<file path="config.mk">
export PLATFORM = ihp-sg13g2
export DESIGN_NAME = if_id_queue
export DESIGN_NICKNAME = d
export VERILOG_FILES = /design/src/rtl/if_id_queue.sv
export SDC_FILE = /design/constraint.sdc
export NUM_CORES = 1
export LEC_CHECK = 0
export ABC_AREA = 1
export BUFFER_PORTS_ARGS = -buffer_cell sg13g2_buf_2
export CAP_MARGIN = 20
export CELL_PAD_IN_SITES_DETAIL_PLACEMENT = 2
export CELL_PAD_IN_SITES_GLOBAL_PLACEMENT = 2
export CORE_MARGIN = 35
export CORE_UTILIZATION = 42
export DETAILED_ROUTE_END_ITERATION = 7
export GPL_TIMING_DRIVEN = 0
export MAX_ROUTING_LAYER = Metal4
export PLACE_DENSITY = 0.95
export SYNTH_ARGS = -nofsm -noshare
export SYNTH_HDL_FRONTEND = slang
export SYNTH_SLANG_ARGS = --single-unit
</file>
<file path="constraint.sdc">
create_clock -name clk -period 2.39 [get_ports clk]
set_input_delay 0.1195 -clock clk [delete_from_list [all_inputs] [get_ports clk]]
set_output_delay 0.1195 -clock clk [all_outputs]
set_load 0.02 [all_outputs]
</file>
<file path="src/rtl/if_id_queue.sv">
// Fetch-to-decode instruction queue: DEPTH-entry FIFO of {pc, instr} with valid/ready on both sides and flush.
// Optional IF_ID_QUEUE_BYPASS_EN adds a zero-cycle path from input to output when the queue is empty.
module if_id_queue #(
  parameter int DEPTH   = 4,
  parameter int PC_W    = 10,
  parameter int INSTR_W = 32
) (
  input  logic                     clk,
  input  logic                     rst,
  input  logic                     flush,
  input  logic                     in_valid,
  output logic                     in_ready,
  input  logic [PC_W-1:0]          in_pc,
  input  logic [INSTR_W-1:0]       in_instr,
  output logic                     out_valid,
  input  logic                     out_ready,
  output logic [PC_W-1:0]          out_pc,
  output logic [INSTR_W-1:0]       out_instr,
  output logic [$clog2(DEPTH):0]   count
);

  localparam int AW = $clog2(DEPTH);
  localparam logic [AW:0] FULL = (AW+1)'(DEPTH);

  logic [PC_W-1:0]    pc_mem    [DEPTH];
  logic [INSTR_W-1:0] instr_mem [DEPTH];
  logic [AW-1:0]      wr_ptr, rd_ptr;

  logic push, pop, bypass, bypass_take, wr_en, rd_en;

  always_comb begin
    in_ready = (count != FULL);
`ifdef IF_ID_QUEUE_BYPASS_EN
    bypass = (count == '0) && in_valid && !flush;
`else
    bypass = 1'b0;
`endif
    out_valid = (count != '0) || bypass;
    out_pc    = '0;
    out_instr = '0;
    if (bypass) begin
      out_pc    = in_pc;
      out_instr = in_instr;
    end else if (count != '0) begin
      out_pc    = pc_mem[rd_ptr];
      out_instr = instr_mem[rd_ptr];
    end
    push        = in_valid && in_ready;
    pop         = out_valid && out_ready;
    // A bypassed word consumed in the same cycle never touches storage.
    bypass_take = bypass && out_ready;
    wr_en       = push && !bypass_take;
    rd_en       = pop && !bypass_take;
  end

  always_ff @(posedge clk or posedge rst) begin
    if (rst) begin
      wr_ptr <= '0;
      rd_ptr <= '0;
      count  <= '0;
    end else if (flush) begin
      wr_ptr <= '0;
      rd_ptr <= '0;
      count  <= '0;
    end else begin
      if (wr_en) wr_ptr <= wr_ptr + 1'b1;
      if (rd_en) rd_ptr <= rd_ptr + 1'b1;
      if (wr_en && !rd_en)
        count <= count + 1'b1;
      else if (!wr_en && rd_en)
        count <= count - 1'b1;
    end
  end

  always_ff @(posedge clk) begin
    if (wr_en && !flush) begin
      pc_mem[wr_ptr]    <= in_pc;
      instr_mem[wr_ptr] <= in_instr;
    end
  end

endmodule
</file>
==> results of run 1 <==
==> power groups by stage <==
| stage | Combinational, uW | Clock (uW) | Sequential [uW] |
|---|---|---|---|
| final | 3410 | 3140 | 6200 |
| after floorplan | 1900 | 0 | 5980 |
| after global routing | 3730 | 3260 | 6270 |
| after global placement | 2830 | 0 | 6040 |
| after detailed placement | 3090 | 0 | 6100 |
| after CTS | 3340 | 3100 | 6150 |
==> cell families (layout without fill, tap and decap cells) <==
group           after synthesis  after routing  share of synthesized area [%]
simple gates                328            328                           17.1
compound gates              299            299                           17.5
flops                       175            175                           55.4
buf+inv                     169            433                           9.76
other cells                   1            168                         0.0469
xor+xnor                      1              1                         0.0938
==> final timing paths <==
path	endpoint	slack [ns]	cells past startpoint
worst max-delay path	out_instr[12]	0.21	9
worst min-delay path	instr_mem[2][3]	0.02	3
worst max register to register	instr_mem[1][24]	0.26	11
worst min register to register	pc_mem[1][6]	0.29	2
max in group asynchronous	wr_ptr[0]	2.19	2
min in group asynchronous	count[1]	0.16	2
==> metal layers <==
metal	global-route usage (%)	vias up
Metal5	-	-
Metal4	0.938	0
Metal3	14.8	378
Metal2	28.9	4590
Metal1	-	4001
==> cells in the final DEF (no fill, tap or decap), types with 2 or more instances in the layout <==
cell / n
nand2_1: 179
buf_16: 16
buf_1: 96
nor2_1: 4
o21ai_1: 213
nand3_1: 52
buf_2: 110
inv_1: 110
buf_8: 59
dfrbpq_1: 175
tiehi: 168
nand2b_1: 84
a21oi_1: 86
dlygate4sd3_1: 40
nand2_2: 4
inv_2: 2
nor3_1: 3
==> registers in the layout, indices dropped and copies added, names as in the netlist <==
name and count:
instr_mem 128, pc_mem 40, count 3, rd_ptr 2, wr_ptr 2
==> critical path, stage by stage (launching register included) <==
cell	delay, ns
dfrbpq_1	0.18
buf_2	0.13
inv_1	0.07
buf_2	0.11
buf_1	0.23
buf_1	0.19
buf_1	0.27
o21ai_1	0.16
a21oi_1	0.18
buf_2	0.16
==> per-stage QoR <==
step                      cells  utilization [%]  power (uW)
after floorplan            1140                -        7880
after global placement     1233             48.4        8870
after detailed placement   1300             49.8        9190
after CTS                  1402             55.9       12600
after global routing       1404             55.9       13300
final                      1404             55.9       12700
==> area by class of cell <==
class	instances	area, um2	area share [%]
clock inverters	15	81.6	0.403
clock buffers	49	1500	7.43
flip-flops and latches	175	8570	42.3
multi-input cells	628	5380	26.6
repair buffers	200	1980	9.79
inverters	97	532	2.63
plain buffers	72	978	4.83
tie cells	168	1220	6.02
==> timing repair <==
item	in CTS	in global routing
hold endpoints to repair	117	3
endpoints found under the setup margin	0	0
hold buffers	38	2
==> cells in the mapped netlist (all sizes together) <==
cell      n  area (um2)
a21oi    86         780
buf      72         978
dfrbpq  175        8570
inv      97         532
nand2   183        1340
nand2b   84         762
nand3    52         472
nor2      5        39.9
nor2b     1        9.07
nor3      3        27.2
o21ai   213        1930
tiehi     1        7.26
xor2      1        14.5
==> impl_metrics.py, run 1 <==
metrics = {
    "place": {
        "place_area_mm2": 0.0180,
        "globalplace.congestion": 0.624,
        "dp_slack_ns": 0.571,
        "dp_hpwl_um": 33200,
        "port_buffers": 93,
    },
    "layout": {
        "nets": 1438,
        "num_antenna_cells": 0,
        "layout-drive-gt1-share_pct": 13.7,
        "n_fill_cell": 2221,
        "stdcell_area_mm2": 0.0203,
        "syn_to_final_growth_pct": 30.9,
    },
    "floorplanning": {
        "design.core.area_mm2": 0.0362,
        "die_area_mm2": 0.0686,
        "ios": 94,
        "rows": 50,
        "die_h_um": 262,
        "initial_core_util_pct": 42.7,
        "die_x_um": 262,
        "nWellTaps": 0,
    },
    "route": {
        "dr_wl_metal3_um": 22200,
        "wl_per_cell_um": 40.5,
        "drt-initial-drc-count": 622,
        "wl_um": 56900,
        "vias_per_cell": 6.39,
        "metal4_length_um": 3070,
        "postRouteAntennaNets": 0,
        "drtPass1Iterations": 4,
        "num_vias": 8969,
        "highest_layer": "Metal4",
        "drc": 0,
        "wl_metal2_um": 31600,
    },
    "cts": {
        "numCtsBuffers": 49,
        "cts_tree": "done",
        "clk_pin_slew_ns": 0.03,
        "cts_resized": 0,
        "clock_sinks": 175,
        "clockRootBuffer": "buf_8",
        "worstSkewPairLatency_ns": 0.39,
        "htreeDepth": 5,
        "postCtsSetupRepairBufs": 0,
        "clock_path_buffers": 3,
    },
    "hold_path": {
        "min-delay-start": "in_instr[3]",
        "hp-class": "in -> reg",
    },
    "setup_path": {
        "crit_path_start": "rd_ptr[0]",
        "cp_max_fo": 8,
        "crit_required_ns": 2.27,
        "startpoint_type": "flip-flop",
        "crit_path_end_kind": "output port",
        "r2r_start": "count[1]",
        "critical_path_arrival_ns": 2.06,
        "critPathKind": "reg -> out",
    },
    "logic_synthesis": {
        "ys_seq_elements": 175,
        "synth-seq-area-share_pct": 55.4,
        "synth.avg_cell_area_um2": 15.9,
        "synth_area_mm2": 0.0155,
        "synth_cells": 973,
        "yosys_warnings": 1,
        "ys_types": 18,
    },
    "sta": {
        "final.min_clock_period_ns": 2.18,
        "worstMarginPinSlew_ns": 0.387,
        "slew_viol_final": 0,
        "setup_viol": 0,
        "slew_headroom_pct": 84.6,
        "tns_ns": 0,
        "hold_ws_ns": 0.0217,
        "max_freq_mhz": 460,
        "hold_viol_final": 0,
        "grt_setup_unrepaired": "false",
        "fin_crit_sh_pct": 91.1,
        "drv_fanout": 1,
        "fin_ws_ns": 0.214,
        "skew_ns": 0.0224,
    },
    "grt": {
        "gr-total-overflow": 0,
        "grt_max_degree": 17,
        "antenna_found_initial": 0,
        "grt_pass1_wl_um": 82800,
        "grt_use_total_pct": 14.8,
        "grt_pass1_vias": 9408,
    },
    "power_and_ir_drop": {
        "p_per_area_mw_per_mm2": 630,
        "leakage_uw": 1.11,
        "internal-power_uw": 8900,
        "power.share.sequential_pct": 48.6,
        "p_switching_uw": 3850,
        "vdd_ir_drop_max_uv": 15300,
        "p_clk_share_pct": 24.6,
        "comb_power_share_pct": 26.8,
        "swShare_pct": 30.2,
    },
    "job": {
        "timing.max_cap.violations": 0,
    },
    "run_status": {
        "violations": "max-fanout violations",
        "status": "complete, but fails checks",
    },
}
Power figures use the tool's default switching activity.
==> run 2: changes to the inputs <==
--- a/config.mk
+++ b/config.mk
@@ -10,6 +10,7 @@
 export CAP_MARGIN = 20
 export CELL_PAD_IN_SITES_DETAIL_PLACEMENT = 2
 export CELL_PAD_IN_SITES_GLOBAL_PLACEMENT = 2
+export CORE_ASPECT_RATIO = 1.2
 export CORE_MARGIN = 35
 export CORE_UTILIZATION = 42
 export DETAILED_ROUTE_END_ITERATION = 7
==> run 2 against run 1 <==
Critical path type is now reg -> reg. Maximum frequency decreased by 1.0%. Cell count is 0.14% higher. The flow still finishes with violations (max-fanout violations). Non-clock buffer count up 2. Register-to-register slack worse by 0.07 ns. Highest routed layer unchanged.
==> impl_metrics.py, run 2 (synthesized netlist as in run 1, its figures left out) <==
metrics = {
    "setup_path": {
        "path_buf_inv": 6,
        "slowest_stage": "dfrbpq_1",
        "crit_required_ns": 2.61,
        "path_delay_family": "buffers and inverters",
        "path_cells": "nor2_2 > nand2_2 > nand3_1 > inv_2 > nand3_1 > buf_2 > buf_8 > buf_1 > buf_8 > buf_1 > o21ai_1",
        "critical_path_arrival_ns": 2.42,
        "cp_max_fo": 8,
        "max_stage_delay_ns": 0.27,
        "critPathKind": "reg -> reg",
        "rrSetupSlack_ns": 0.19,
        "startpoint_type": "flip-flop",
        "crit_path_end_kind": "flip-flop",
    },
    "grt": {
        "gr-total-overflow": 0,
        "busiest_layer": "Metal2",
        "grt_pass1_wl_um": 85100,
        "grt_pass1_vias": 9516,
        "antenna_found_initial": 0,
        "grt_use_total_pct": 15.4,
        "grt_use_metal2_pct": 31.2,
        "grtUsagemetal4_pct": 1.02,
        "grt_max_degree": 17,
        "grtUsagemetal3_pct": 14.4,
    },
    "power_and_ir_drop": {
        "swShare_pct": 31.8,
        "p_switching_uw": 4150,
        "p_per_area_mw_per_mm2": 643,
        "power.share.sequential_pct": 48.0,
        "vdd_ir_drop_max_uv": 14000,
        "internal-power_uw": 8900,
        "p_clk_share_pct": 24.4,
        "power_uw": 13100,
        "comb_power_share_pct": 27.6,
        "leakage_uw": 1.08,
    },
    "floorplanning": {
        "nWellTaps": 0,
        "initial_core_util_pct": 43.4,
        "rows": 54,
        "design.core.area_mm2": 0.0357,
        "die_h_um": 280,
        "ios": 94,
        "die_x_um": 245,
        "die_area_mm2": 0.0687,
    },
    "place": {
        "dp_hpwl_um": 33900,
        "port_buffers": 93,
        "globalplace.congestion": 0.638,
        "dp.cells": 1300,
    },
    "layout": {
        "layout-drive-gt1-share_pct": 13.7,
        "final_cell_mix": "213 x o21ai_1, 179 x nand2_1, 175 x dfrbpq_1",
        "reg_top3": "instr_mem x128, pc_mem x40, count x3",
        "mostFrequentLayoutCell": "o21ai_1",
        "largest_reg_flops": 128,
        "syn_to_final_growth_pct": 31.1,
        "num_antenna_cells": 0,
        "largest_register": "instr_mem",
        "nets": 1440,
        "stdcell_count": 1406,
    },
    "sta": {
        "hold_viol_final": 0,
        "final.min_clock_period_ns": 2.20,
        "skew_ns": 0.0124,
        "drv_fanout": 1,
        "fin_crit_sh_pct": 92.0,
        "grt_setup_unrepaired": "false",
        "max_freq_mhz": 455,
        "slew_headroom_pct": 85.8,
        "setup_viol": 0,
        "hold_ws_ns": 0.0303,
        "worstMarginPinSlew_ns": 0.357,
        "slew_viol_final": 0,
        "tns_ns": 0,
    },
    "route": {
        "postRouteAntennaNets": 0,
        "vias_per_cell": 6.80,
        "wl_per_cell_um": 45.2,
        "drt-initial-drc-count": 893,
        "drtPass1Iterations": 5,
        "num_vias": 9554,
        "wl_um": 63600,
        "drc": 0,
    },
    "cts": {
        "clock_path_buffers": 3,
        "clock_sinks": 175,
        "numCtsBuffers": 49,
        "clockRootBuffer": "buf_8",
        "cts_hold_buf": 39,
        "cts_tree": "done",
        "worstSkewPairLatency_ns": 0.39,
        "clk_pin_slew_ns": 0.04,
        "htreeDepth": 5,
        "postCtsSetupRepairBufs": 0,
        "cts_resized": 0,
    },
    "job": {
        "timing.max_cap.violations": 0,
    },
    "run_status": {
        "status": "complete, but fails checks",
        "violations": "max-fanout violations",
    },
    "hold_path": {
        "hp-class": "in -> reg",
    },
}
==> run 2: final cells by class <==
class,count,area [um2]
repair buffers,202,2020
fillers,2190,15400
inverters,97,532
multi-input cells,628,5380
plain buffers,72,978
tie cells,168,1220
flip-flops and latches,175,8570
clock buffers,49,1500
clock inverters,15,81.6
==> run 2: worst paths after layout <==
path	from	endpoint	cells past startpoint
max reg2reg	count[1]	instr_mem[2][12]	11
min	in_valid	wr_ptr[0]	3
max	count[1]	instr_mem[2][12]	11
min reg2reg	instr_mem[0][18]	instr_mem[0][18]	2
min in group asynchronous	rst	count[1]	2
max in group asynchronous	rst	rd_ptr[0]	2
==> run 2: routing by layer <==
layer   wire length (um)  vias to the layer above  share of wire, %
Metal2             34600                     4949                54
Metal1                 -                     4010                 -
Metal3             23400                      595                37
Metal5                 0                        -                 0
Metal4              5560                        0               8.7
==> run 2: worst reg2reg max path: stages, from the launching register on <==
cell	delay [ns]
dfrbpq_1	0.27
nor2_2	0.14
nand2_2	0.05
nand3_1	0.23
inv_2	0.13
nand3_1	0.15
buf_2	0.15
buf_8	0.09
buf_1	0.25
buf_8	0.16
buf_1	0.21
o21ai_1	0.20
==> run 2: stage by stage <==
stage          util (%)  setup WS (ns)  area, um2
2_1_floorplan         -           1.27      16700
3_3_place_gp       49.1           1.03      17500
3_5_place_dp       50.5          0.578      18000
4_1_cts            56.7          0.270      20200
5_1_grt            56.9         0.0513      20300
6_report           56.9          0.191      20300
==> run 2: power by group through the flow <==
stage	clock [uW]	combinational, uW	sequential [uW]
2_1_floorplan	0	1900	5980
3_3_place_gp	0	2830	6040
3_5_place_dp	0	3110	6100
4_1_cts	3080	3380	6160
5_1_grt	3280	3910	6320
6_report	3180	3610	6260
==> run 3: changes to the inputs <==
--- a/config.mk
+++ b/config.mk
@@ -12,11 +12,13 @@
 export CELL_PAD_IN_SITES_GLOBAL_PLACEMENT = 2
 export CORE_ASPECT_RATIO = 1.2
 export CORE_MARGIN = 35
-export CORE_UTILIZATION = 42
+export CORE_UTILIZATION = 43
+export CTS_BUF_LIST = sg13g2_buf_2
 export DETAILED_ROUTE_END_ITERATION = 7
 export GPL_TIMING_DRIVEN = 0
 export MAX_ROUTING_LAYER = Metal4
 export PLACE_DENSITY = 0.95
+export SLEW_MARGIN = 15
 export SYNTH_ARGS = -nofsm -noshare
 export SYNTH_HDL_FRONTEND = slang
 export SYNTH_SLANG_ARGS = --single-unit
==> run 3 against run 2 <==
Die area down 1.7%. The flow still finishes with violations (max-fanout violations). Clock power down 59%. Highest routed layer unchanged. Via count down 6.6%. Critical path type is now reg -> out.
==> impl_metrics.py, run 3 (synthesized netlist as in run 1, its figures left out) <==
metrics = {
    "setup_path": {
        "crit_path_end": "out_instr[25]",
        "r2r_start": "count[1]",
        "reg2reg_to": "instr_mem[1][22]",
        "startpoint_type": "flip-flop",
        "crit_path_end_kind": "output port",
        "critical_path_arrival_ns": 2.09,
        "critPathKind": "reg -> out",
        "crit_path_start": "rd_ptr[0]",
        "worst-r2r-cell-count": 11,
        "crit_required_ns": 2.27,
        "rrSetupSlack_ns": 0.35,
        "cp_max_fo": 8,
    },
    "layout": {
        "largest_register": "instr_mem",
        "layout-drive-gt1-share_pct": 14.1,
        "n_fill_cell": 2234,
        "reg_top3": "instr_mem x128, pc_mem x40, count x3",
        "mostFrequentLayoutCell": "o21ai_1",
        "stdcell_count": 1411,
        "nets": 1445,
        "syn_to_final_growth_pct": 24.9,
        "num_antenna_cells": 0,
        "largest_reg_flops": 128,
        "final_cell_mix": "213 x o21ai_1, 179 x nand2_1, 175 x dfrbpq_1",
    },
    "sta": {
        "hold_viol_final": 0,
        "tns_ns": 0,
        "setup_viol": 0,
        "drv_fanout": 1,
        "slew_headroom_pct": 85.5,
        "hold_ws_ns": 0.197,
        "max_freq_mhz": 454,
        "skew_ns": 0.0358,
        "worstMarginPinSlew_ns": 0.363,
        "slew_viol_final": 0,
        "final.min_clock_period_ns": 2.20,
        "fin_crit_sh_pct": 92.3,
    },
    "hold_path": {
        "hp-class": "in -> reg",
    },
    "grt": {
        "antenna_found_initial": 0,
        "grt_max_degree": 17,
        "gr-total-overflow": 0,
        "grt_use_total_pct": 15.1,
        "grt_pass1_vias": 9463,
        "grt_pass1_wl_um": 81600,
    },
    "floorplanning": {
        "nWellTaps": 0,
        "initial_core_util_pct": 43.9,
        "ios": 94,
        "rows": 54,
        "die_area_mm2": 0.0675,
        "design.core.area_mm2": 0.0353,
        "die_h_um": 278,
        "die_x_um": 243,
    },
    "power_and_ir_drop": {
        "leakage_uw": 1.08,
        "vdd_ir_drop_max_uv": 15000,
        "p_per_area_mw_per_mm2": 562,
    },
    "route": {
        "wl_per_cell_um": 39.8,
        "vias_per_cell": 6.32,
        "wl_um": 56100,
        "drt-initial-drc-count": 693,
        "num_vias": 8923,
        "postRouteAntennaNets": 0,
        "drc": 0,
        "drtPass1Iterations": 5,
    },
    "run_status": {
        "violations": "max-fanout violations",
        "status": "complete, but fails checks",
    },
    "place": {
        "dp_hpwl_um": 34100,
        "dp.cells": 1300,
        "port_buffers": 93,
        "globalplace.congestion": 0.632,
    },
    "cts": {
        "cts_tree": "done",
        "worstSkewPairLatency_ns": 0.49,
        "clockRootBuffer": "buf_2",
        "clock_sinks": 175,
        "clk_pin_slew_ns": 0.09,
        "numCtsBuffers": 49,
        "clock_path_buffers": 3,
        "htreeDepth": 5,
    },
    "job": {
        "timing.max_cap.violations": 0,
    },
}
==> run 3: changes by cell type in the layout (fill, tap and decap cells not counted), sizes merged <==
cell / previous run / this run
dlygate4sd3: 42 / 47
==> run 3: worst max-delay path: stages (launching register included) <==
cell      delay (ns)
dfrbpq_1        0.21
buf_2           0.13
inv_1           0.09
buf_2           0.12
buf_1           0.20
buf_1           0.19
buf_2           0.20
a21oi_1         0.15
o21ai_1         0.10
a21oi_1         0.10
buf_2           0.12
==> run 3: worst min-delay path by stage <==
stage                      from                to  slack (ns)  depth (start not counted)
3_5_place_dp   instr_mem[0][16]  instr_mem[0][16]        0.28                          2
2_1_floorplan             flush         rd_ptr[0]        0.18                          1
5_1_grt                   flush         rd_ptr[0]        0.12                          3
4_1_cts                     rst         wr_ptr[0]        0.02                          2
6_report                  flush         rd_ptr[0]        0.20                          3
3_3_place_gp   instr_mem[1][15]  instr_mem[1][15]        0.27                          2
==> run 3: cell type report <==
class	count	area, um2	area share, %
Clock buffer	49	445	2.30
Sequential cell	175	8570	44.4
Timing Repair Buffer	207	2110	10.9
Multi-Input combinational cell	628	5380	27.8
Inverter	97	532	2.75
Buffer	72	978	5.06
Clock inverter	15	81.6	0.423
Tie cell	168	1220	6.31
==> run 3: timing repair <==
item	CTS	global route
hold endpoints to repair	174	7
setup endpoints to repair	0	14
resized for setup	0	7
hold buffers	46	1
setup buffers	0	0
==> run 3: metrics by stage <==
step	power, uW	utilization, %	setup WS (ns)	area, um2
2_1_floorplan	7880	-	1.27	16700
3_3_place_gp	8860	49.7	1.02	17500
3_5_place_dp	9220	51.1	0.544	18000
4_1_cts	10600	54.7	0.177	19300
5_1_grt	11300	54.8	-0.000969	19300
6_report	10900	54.8	0.185	19300
==> run 3: report_power, final <==
part | switching [uW] | internal, uW | total [uW]
sequential | 520 | 5610 | 6130
combinational | 2210 | 1230 | 3440
clock | 862 | 428 | 1290
total | 3590 | 7270 | 10900
==> run 3: metal layers <==
| metal | GRT usage, % | up-vias | wire (um) | part of all wire, % |
|---|---|---|---|---|
| Metal2 | 29.8 | 4543 | 31600 | 56 |
| Metal4 | 1.18 | 0 | 3680 | 6.5 |
| Metal1 | - | 4003 | - | - |
| Metal3 | 14.4 | 377 | 20900 | 37 |
| Metal5 | - | - | 0 | 0 |
